==> src/rtl/uart_pkg.sv <==
// Shared types for the configurable UART receiver.
// Provides the parity mode and receiver state enums plus small helpers.
package uart_pkg;

    typedef enum logic [1:0] {
        PAR_NONE = 2'd0,
        PAR_EVEN = 2'd1,
        PAR_ODD  = 2'd2
    } parity_t;

    typedef enum logic [2:0] {
        ST_IDLE,
        ST_START,
        ST_DATA,
        ST_PARITY,
        ST_STOP
    } rx_state_t;

    // Encoding 3 is reserved and behaves as no parity.
    function automatic parity_t decode_parity(input logic [1:0] p);
        parity_t r;
        unique case (p)
            2'd1:    r = PAR_EVEN;
            2'd2:    r = PAR_ODD;
            default: r = PAR_NONE;
        endcase
        return r;
    endfunction

    function automatic logic maj3(input logic a, input logic b, input logic c);
        return (a & b) | (a & c) | (b & c);
    endfunction

endpackage

==> src/rtl/uart_rx_cfg_if.sv <==
// Receive-side consumer handshake of uart_rx_cfg.
// master: receiver drives o_data/o_perr/o_valid; slave: consumer drives i_ready.
interface uart_rx_cfg_if #(
    parameter int DATA_WIDTH = 8
);
    logic [DATA_WIDTH-1:0] o_data;
    logic                  o_perr;
    logic                  o_valid;
    logic                  i_ready;

    modport master (
        output o_data,
        output o_perr,
        output o_valid,
        input  i_ready
    );

    modport slave (
        input  o_data,
        input  o_perr,
        input  o_valid,
        output i_ready
    );
endinterface

==> src/rtl/uart_fifo.sv <==
// Small synchronous FIFO with zero-latency head output (rdata = head when not empty).
// Ports: push/wdata, pop/rdata, full, empty, count (occupancy 0..DEPTH).
module uart_fifo #(
    parameter int WIDTH = 9,
    parameter int DEPTH = 8
) (
    input  logic                       clk,
    input  logic                       rst,
    input  logic                       push,
    input  logic [WIDTH-1:0]           wdata,
    input  logic                       pop,
    output logic [WIDTH-1:0]           rdata,
    output logic                       full,
    output logic                       empty,
    output logic [$clog2(DEPTH):0]     count
);
    localparam int AW = $clog2(DEPTH);

    logic [WIDTH-1:0] mem [DEPTH];
    logic [AW-1:0]    wptr;
    logic [AW-1:0]    rptr;
    logic             do_push;
    logic             do_pop;

    assign empty   = (count == '0);
    assign full    = (count == (AW+1)'(DEPTH));
    assign do_pop  = pop & ~empty;
    // A push while full is only accepted if the head leaves the same cycle.
    assign do_push = push & (~full | do_pop);
    assign rdata   = empty ? '0 : mem[rptr];

    always_ff @(posedge clk) begin
        if (do_push) mem[wptr] <= wdata;
    end

    always_ff @(posedge clk) begin
        if (rst) begin
            wptr  <= '0;
            rptr  <= '0;
            count <= '0;
        end else begin
            if (do_push) wptr <= wptr + 1'b1;
            if (do_pop)  rptr <= rptr + 1'b1;
            unique case ({do_push, do_pop})
                2'b10:   count <= count + 1'b1;
                2'b01:   count <= count - 1'b1;
                default: count <= count;
            endcase
        end
    end
endmodule

==> src/rtl/uart_rx_cfg.sv <==
// Runtime-configurable UART receiver with 3-sample majority voting and RX FIFO.
// Ports: clk/rst, i_rxd, config (i_div/i_data_bits/i_parity/i_two_stop), rx handshake, status/error pulses.
module uart_rx_cfg
    import uart_pkg::*;
#(
    parameter int DATA_WIDTH = 8,
    parameter int FIFO_DEPTH = 8,
    parameter int DIV_WIDTH  = 16
) (
    input  logic                          clk,
    input  logic                          rst,
    input  logic                          i_rxd,
    input  logic [DIV_WIDTH-1:0]          i_div,
    input  logic [3:0]                    i_data_bits,
    input  logic [1:0]                    i_parity,
    input  logic                          i_two_stop,
    uart_rx_cfg_if.master                 rx,
    output logic [$clog2(FIFO_DEPTH):0]   o_count,
    output logic                          o_busy,
    output logic                          o_frame_error,
    output logic                          o_overrun_error,
    output logic                          o_break
);
    logic sync1, sync2, sync_d;
    logic start_det;

    rx_state_t             state, state_nxt;
    logic [DIV_WIDTH-1:0]  timer;
    logic [DIV_WIDTH-1:0]  div_q;
    logic [3:0]            nbits_q;
    parity_t               par_q;
    logic                  two_q;
    logic [3:0]            bit_cnt;
    logic                  stop2;
    logic                  samp2, samp1;
    logic [DATA_WIDTH-1:0] shreg;
    logic                  perr_q;
    logic                  pvote_q;
    logic                  push_q;
    logic                  ferr_q, brk_q;

    logic tick, vote, par_exp;
    logic ferr_set, brk_set, push_set;

    logic                  fifo_full, fifo_empty;
    logic [DATA_WIDTH:0]   fifo_rdata;

    always_ff @(posedge clk) begin
        if (rst) begin
            sync1  <= 1'b1;
            sync2  <= 1'b1;
            sync_d <= 1'b1;
        end else begin
            sync1  <= i_rxd;
            sync2  <= sync1;
            sync_d <= sync2;
        end
    end

    assign start_det = sync_d & ~sync2;
    assign tick      = (timer == '0);
    assign vote      = maj3(samp2, samp1, sync2);
    assign par_exp   = (par_q == PAR_ODD) ? ~^shreg : ^shreg;

    always_ff @(posedge clk) begin
        if (rst) state <= ST_IDLE;
        else     state <= state_nxt;
    end

    always_comb begin
        state_nxt = state;
        ferr_set  = 1'b0;
        brk_set   = 1'b0;
        push_set  = 1'b0;
        unique case (state)
            ST_IDLE: begin
                if (start_det) state_nxt = ST_START;
            end
            ST_START: begin
                if (tick) begin
                    if (vote) begin
                        state_nxt = ST_IDLE;
                        ferr_set  = 1'b1;
                    end else begin
                        state_nxt = ST_DATA;
                    end
                end
            end
            ST_DATA: begin
                if (tick && bit_cnt == nbits_q - 4'd1) begin
                    state_nxt = (par_q != PAR_NONE) ? ST_PARITY : ST_STOP;
                end
            end
            ST_PARITY: begin
                if (tick) state_nxt = ST_STOP;
            end
            ST_STOP: begin
                if (tick) begin
                    if (!vote) begin
                        state_nxt = ST_IDLE;
                        ferr_set  = 1'b1;
                        // Line held low through the whole frame: a break.
                        brk_set   = (shreg == '0) &&
                                    !(par_q != PAR_NONE && pvote_q);
                    end else if (two_q && !stop2) begin
                        state_nxt = ST_STOP;
                    end else begin
                        state_nxt = ST_IDLE;
                        push_set  = 1'b1;
                    end
                end
            end
            default: state_nxt = ST_IDLE;
        endcase
    end

    always_ff @(posedge clk) begin
        if (rst) begin
            timer   <= '0;
            div_q   <= '0;
            nbits_q <= '0;
            par_q   <= PAR_NONE;
            two_q   <= 1'b0;
            bit_cnt <= '0;
            stop2   <= 1'b0;
            samp2   <= 1'b1;
            samp1   <= 1'b1;
            shreg   <= '0;
            perr_q  <= 1'b0;
            pvote_q <= 1'b0;
            push_q  <= 1'b0;
            ferr_q  <= 1'b0;
            brk_q   <= 1'b0;
        end else begin
            ferr_q <= ferr_set;
            brk_q  <= brk_set;
            push_q <= push_set;
            if (timer == DIV_WIDTH'(2)) samp2 <= sync2;
            if (timer == DIV_WIDTH'(1)) samp1 <= sync2;
            if (!tick) timer <= timer - DIV_WIDTH'(1);
            unique case (state)
                ST_IDLE: begin
                    if (start_det) begin
                        div_q   <= i_div;
                        nbits_q <= i_data_bits;
                        par_q   <= decode_parity(i_parity);
                        two_q   <= i_two_stop;
                        timer   <= (i_div >> 1) - DIV_WIDTH'(1);
                        shreg   <= '0;
                        bit_cnt <= '0;
                        stop2   <= 1'b0;
                        perr_q  <= 1'b0;
                        pvote_q <= 1'b0;
                    end
                end
                ST_START: begin
                    if (tick) timer <= div_q - DIV_WIDTH'(1);
                end
                ST_DATA: begin
                    if (tick) begin
                        for (int i = 0; i < DATA_WIDTH; i++) begin
                            if (bit_cnt == 4'(i)) shreg[i] <= vote;
                        end
                        bit_cnt <= bit_cnt + 4'd1;
                        timer   <= div_q - DIV_WIDTH'(1);
                    end
                end
                ST_PARITY: begin
                    if (tick) begin
                        pvote_q <= vote;
                        perr_q  <= vote ^ par_exp;
                        timer   <= div_q - DIV_WIDTH'(1);
                    end
                end
                ST_STOP: begin
                    if (tick) begin
                        stop2 <= 1'b1;
                        timer <= div_q - DIV_WIDTH'(1);
                    end
                end
                default: ;
            endcase
        end
    end

    uart_fifo #(
        .WIDTH (DATA_WIDTH + 1),
        .DEPTH (FIFO_DEPTH)
    ) u_fifo (
        .clk   (clk),
        .rst   (rst),
        .push  (push_q),
        .wdata ({perr_q, shreg}),
        .pop   (rx.i_ready),
        .rdata (fifo_rdata),
        .full  (fifo_full),
        .empty (fifo_empty),
        .count (o_count)
    );

    assign rx.o_valid     = ~fifo_empty;
    assign rx.o_data      = fifo_rdata[DATA_WIDTH-1:0];
    assign rx.o_perr      = fifo_rdata[DATA_WIDTH];
    assign o_busy         = (state != ST_IDLE);
    assign o_frame_error  = ferr_q;
    assign o_break        = brk_q;
    // Full implies not empty, so i_ready alone tells whether a pop frees a slot.
    assign o_overrun_error = push_q & fifo_full & ~rx.i_ready;
endmodule

==> src/flat_wrapper.sv <==
// flat-port wrapper written by rule: the top's interface ports become plain ports
module uart_rx_cfg_flat import uart_pkg::*;
#(
    parameter int DATA_WIDTH = 8,
    parameter int FIFO_DEPTH = 8,
    parameter int DIV_WIDTH  = 16
)
  (clk, rst, i_rxd, i_div, i_data_bits, i_parity, i_two_stop, o_count, o_busy, o_frame_error, o_overrun_error, o_break, rx_o_data, rx_o_perr, rx_o_valid, rx_i_ready);
  uart_rx_cfg_if #(.DATA_WIDTH(DATA_WIDTH)) rx_i ();
  input  logic clk;
  input  logic rst;
  input  logic i_rxd;
  input  logic [DIV_WIDTH-1:0] i_div;
  input  logic [3:0] i_data_bits;
  input  logic [1:0] i_parity;
  input  logic i_two_stop;
  output logic [$clog2(FIFO_DEPTH):0] o_count;
  output logic o_busy;
  output logic o_frame_error;
  output logic o_overrun_error;
  output logic o_break;
  output wire logic [$bits(rx_i.o_data)-1:0] rx_o_data;
  output wire logic [$bits(rx_i.o_perr)-1:0] rx_o_perr;
  output wire logic [$bits(rx_i.o_valid)-1:0] rx_o_valid;
  input wire logic [$bits(rx_i.i_ready)-1:0] rx_i_ready;
  assign rx_o_data = rx_i.o_data;
  assign rx_o_perr = rx_i.o_perr;
  assign rx_o_valid = rx_i.o_valid;
  assign rx_i.i_ready = rx_i_ready;
  uart_rx_cfg #(.DATA_WIDTH(DATA_WIDTH), .FIFO_DEPTH(FIFO_DEPTH), .DIV_WIDTH(DIV_WIDTH)) u_core (.clk(clk), .rst(rst), .i_rxd(i_rxd), .i_div(i_div), .i_data_bits(i_data_bits), .i_parity(i_parity), .i_two_stop(i_two_stop), .rx(rx_i), .o_count(o_count), .o_busy(o_busy), .o_frame_error(o_frame_error), .o_overrun_error(o_overrun_error), .o_break(o_break));
endmodule
==> config.mk <==
export PLATFORM = ihp-sg13g2
export DESIGN_NAME = uart_rx_cfg_flat
export DESIGN_NICKNAME = d
export VERILOG_FILES = /design/src/rtl/uart_pkg.sv /design/src/rtl/uart_rx_cfg_if.sv /design/src/rtl/uart_fifo.sv /design/src/rtl/uart_rx_cfg.sv /design/src/flat_wrapper.sv
export SDC_FILE = /design/constraint.sdc
export NUM_CORES = 1
export LEC_CHECK = 0
export BUFFER_PORTS_ARGS = -buffer_cell sg13g2_buf_4
export CORE_ASPECT_RATIO = 1.2
export CORE_MARGIN = 24
export CORE_UTILIZATION = 35
export CTS_CLUSTER_SIZE = 7
export DETAILED_ROUTE_END_ITERATION = 6
export PLACE_DENSITY = 0.49
export SETUP_SLACK_MARGIN = 0.02
export SYNTH_ARGS = -nofsm -noshare
export SYNTH_HDL_FRONTEND = slang
export SYNTH_HIERARCHICAL = 1
export SYNTH_SLANG_ARGS = --single-unit
==> constraint.sdc <==
create_clock -name clk -period 1.88 [get_ports clk]
set_input_delay 0.094 -clock clk [delete_from_list [all_inputs] [get_ports clk]]
set_output_delay 0.094 -clock clk [all_outputs]
set_load 0.005 [all_outputs]
==> results.toml <==
[status]
status = "finished, violations left"
failed_checks = "fanout limit"

[timing]
finalSetupTns_ps = 0
finClkSkew_ps = 9.10
worst_slack_ps = 318
fin_crit_ps = 1560
worstMarginPinSlew_ps = 452
relSlewSlack_pct = 82.0
max_freq_mhz = 640
finalSetupViolCount = 0
maxSlewViolCount = 0
fin_crit_sh_pct = 83.1
hold_viol_final = 0
grt_setup_unrepaired = "false"
hold_slack_ps = 175
drv_fanout = 1

[place]
finalWeightedCongestion = 0.494
dp.final_hpwl_um = 21600
placed_cell_area_um2 = 16400
place_ws_ps = 335
portBuffers = 44

[worst_setup_path]
end_kind = "output port"
worst-setup-path-type = "flip-flop to output port"
start_kind = "flip-flop"
crit_fanout = 8
worst-r2r-cell-count = 7
r2r_end = "u_core/timer[13]"
cp_common_cell = "buf_4"
worst-r2r-setup-slack_ps = 380
cpPeakStageDelay_ps = 280
crit_required_ps = 1790
crit_chain = "buf_4 -> buf_1 -> o21ai_1 -> a22oi_1 -> and3_1 -> buf_4"
crit_end = "rx_o_data[7]"
worstPathArrival_ps = 1470
cp_slowest_cell = "dfrbpq_1"
timing.rr.start = "u_core/div_q[0]"

[cts]
clkLatencyLatePin_ps = 370
tritoncts = "built"
max-clock-path-buffers = 3
clock_sinks = 150
clk_pin_slew_ps = 30
cts_max_level = 5
post-cts-setup-buffer-count = 0
cts_buffers = 49
cts_resized = 0
cts_root_buf = "buf_8"

[global_routing]
antenna_found_initial = 0
grt_pass1_vias = 6648
grt_pass1_wl_um = 44600
grt_overflow = 0
grt_use_total_pct = 6.10
grt_max_degree = 17

[hold_path]
min_from = "rx_i_ready"
hold_path.class = "input port to flip-flop"

[power_and_ir_drop]
sequentialPowerShare_pct = 48.8
switching_share_pct = 20.4
p_switching_uw = 1940
ir_drop_uv = 5090
powerDensity_nw_per_um2 = 518
power.internal_uw = 7570
p_leak_uw = 1.52
combPwrFrac_pct = 12.4
p_clk_share_pct = 38.8

[floorplan]
rows = 58
core_um2 = 41000
start_util_pct = 35.9
die_w_um = 235
die_h_um = 273
ios = 45
die-area_um2 = 64200
tap_cells = 0

[synth]
avgSynthCellArea_um2 = 17.5
synth-main-ff-cell = "dfrbpq_1"
yosys_warnings = 5
synth_cell_types = 33
netlist_instances = 840
syn_area_um2 = 14700
ys_seq_area_share_pct = 49.9
ys_seq_elements = 150

[cells_and_area]
utilization_pct = 44.8
multi_input_area_um2 = 6650
drive_above_1_share_pct = 9.01
n_fill_cell = 2464
area_growth_pct = 24.8
final_cell_mix = "dfrbpq_1, tiehi, mux2_1, buf_1, o21ai_1"
finalInstanceArea_um2 = 18400
final_nets = 1151
n_antenna_cell = 0
register_area_um2 = 7350

[route]
avgRoutedWirePerCell_um = 25.1
dr.pass1.iters = 4
drt_wl_total_um = 28400
dr.first_iter.drc_count = 233
postRouteAntennaNets = 0
vias_per_cell = 5.60
vias = 6340
drc = 0

[run]
cap_violations = 0
-- metal layers --
metal	vias up	GRT usage, %	wire length [µm]
Metal5	-	0	0
Metal4	0	0	939
Metal3	74	8.83	11400
Metal2	2791	16.4	16100
Metal1	3475	-	-
-- cells by family (layout without fill, tap and decap cells) --
kind of cell    Yosys count  count (layout)  synth area share, %
simple gates            312             312                 19.4
other cells               2             150               0.0985
xor+xnor                 43              43                 4.24
compound gates          169             169                 11.2
flops                   150             150                 49.9
buf+inv                  80             224                 4.91
mux                      84              84                 10.3
-- power groups by stage --
stage	Clock [µW]	Combinational (µW)	Sequential [µW]
after global placement	0	1140	4680
final	3690	1180	4650
after global routing	3920	1330	4660
after detailed placement	0	1140	4680
after CTS	3760	1180	4650
after floorplan	0	873	4640
-- worst max-delay path, delay by kind of cell, from the launching register on --
kind	cells	cell delay [ps]
flops	1	280
simple gates	1	170
compound gates	2	230
buf+inv	3	420
-- repair_timing --
| action | 4_1_cts | 5_1_grt |
|---|---|---|
| hold buffers | 26 | 0 |
| endpoints found under the hold margin | 30 | 0 |
| setup endpoints to repair | 0 | 0 |
-- area by class of cell --
type / count / area share, %
Timing Repair Buffer: 150 / 9.01
Inverter: 15 / 0.444
Multi-Input combinational cell: 608 / 36.2
Tie cell: 150 / 5.92
Clock buffer: 49 / 8.18
Clock inverter: 10 / 0.296
Sequential cell: 150 / 40.0
-- synthesized netlist by cell type, types with 17 or more instances --
cell type  number  area, µm²
nand2_1        68        494
a21oi_1        54        490
dfrbpq_1      150       7350
nor3_1         23        209
and2_1         20        181
buf_1          44        319
a22oi_1        30        325
o21ai_1        72        653
xnor2_1        26        377
nand3_1        22        200
nor2_1         41        298
xor2_1         17        247
nand2b_1       49        445
nor2b_1        19        172
mux2_1         84       1520
-- worst min path at each step --
stage                        endpoint  slack (ps)  cells after the start
finish                      flip-flop         180                      5
global route                flip-flop         180                      5
CTS                         flip-flop         130                      5
detailed placement  u_core/nbits_q[0]         270                      3
global placement      u_core/div_q[0]         260                      3
floorplan                u_core/sync1         200                      1
-- sequential cells by signal, indices dropped and copies added, names as in the netlist, named ones only --
signal and cells:
u_core/two_q 1, u_core/u_fifo/wptr 3, u_core/samp1 1, u_core/sync_d 1, u_core/bit_cnt 4, u_core/state 3
u_core/timer 16, u_core/div_q 16, u_core/u_fifo/mem 72, u_core/o_break 1, u_core/nbits_q 4, u_core/sync1 1
u_core/push_q 1, u_core/perr_q 1, u_core/o_frame_error 1, u_core/pvote_q 1, u_core/samp2 1, u_core/sync2 1
u_core/par_q 2, u_core/u_fifo/count 4, u_core/stop2 1, u_core/u_fifo/rptr 3, u_core/shreg 8
-- per-stage QoR --
step / total power, µW / cells
final: 9510 / 1132
after global routing: 9910 / 1132
after detailed placement: 5820 / 1047
after CTS: 9590 / 1132
after global placement: 5820 / 1047
after floorplan: 5510 / 988
No activity file was read; power rests on OpenSTA's default activity.
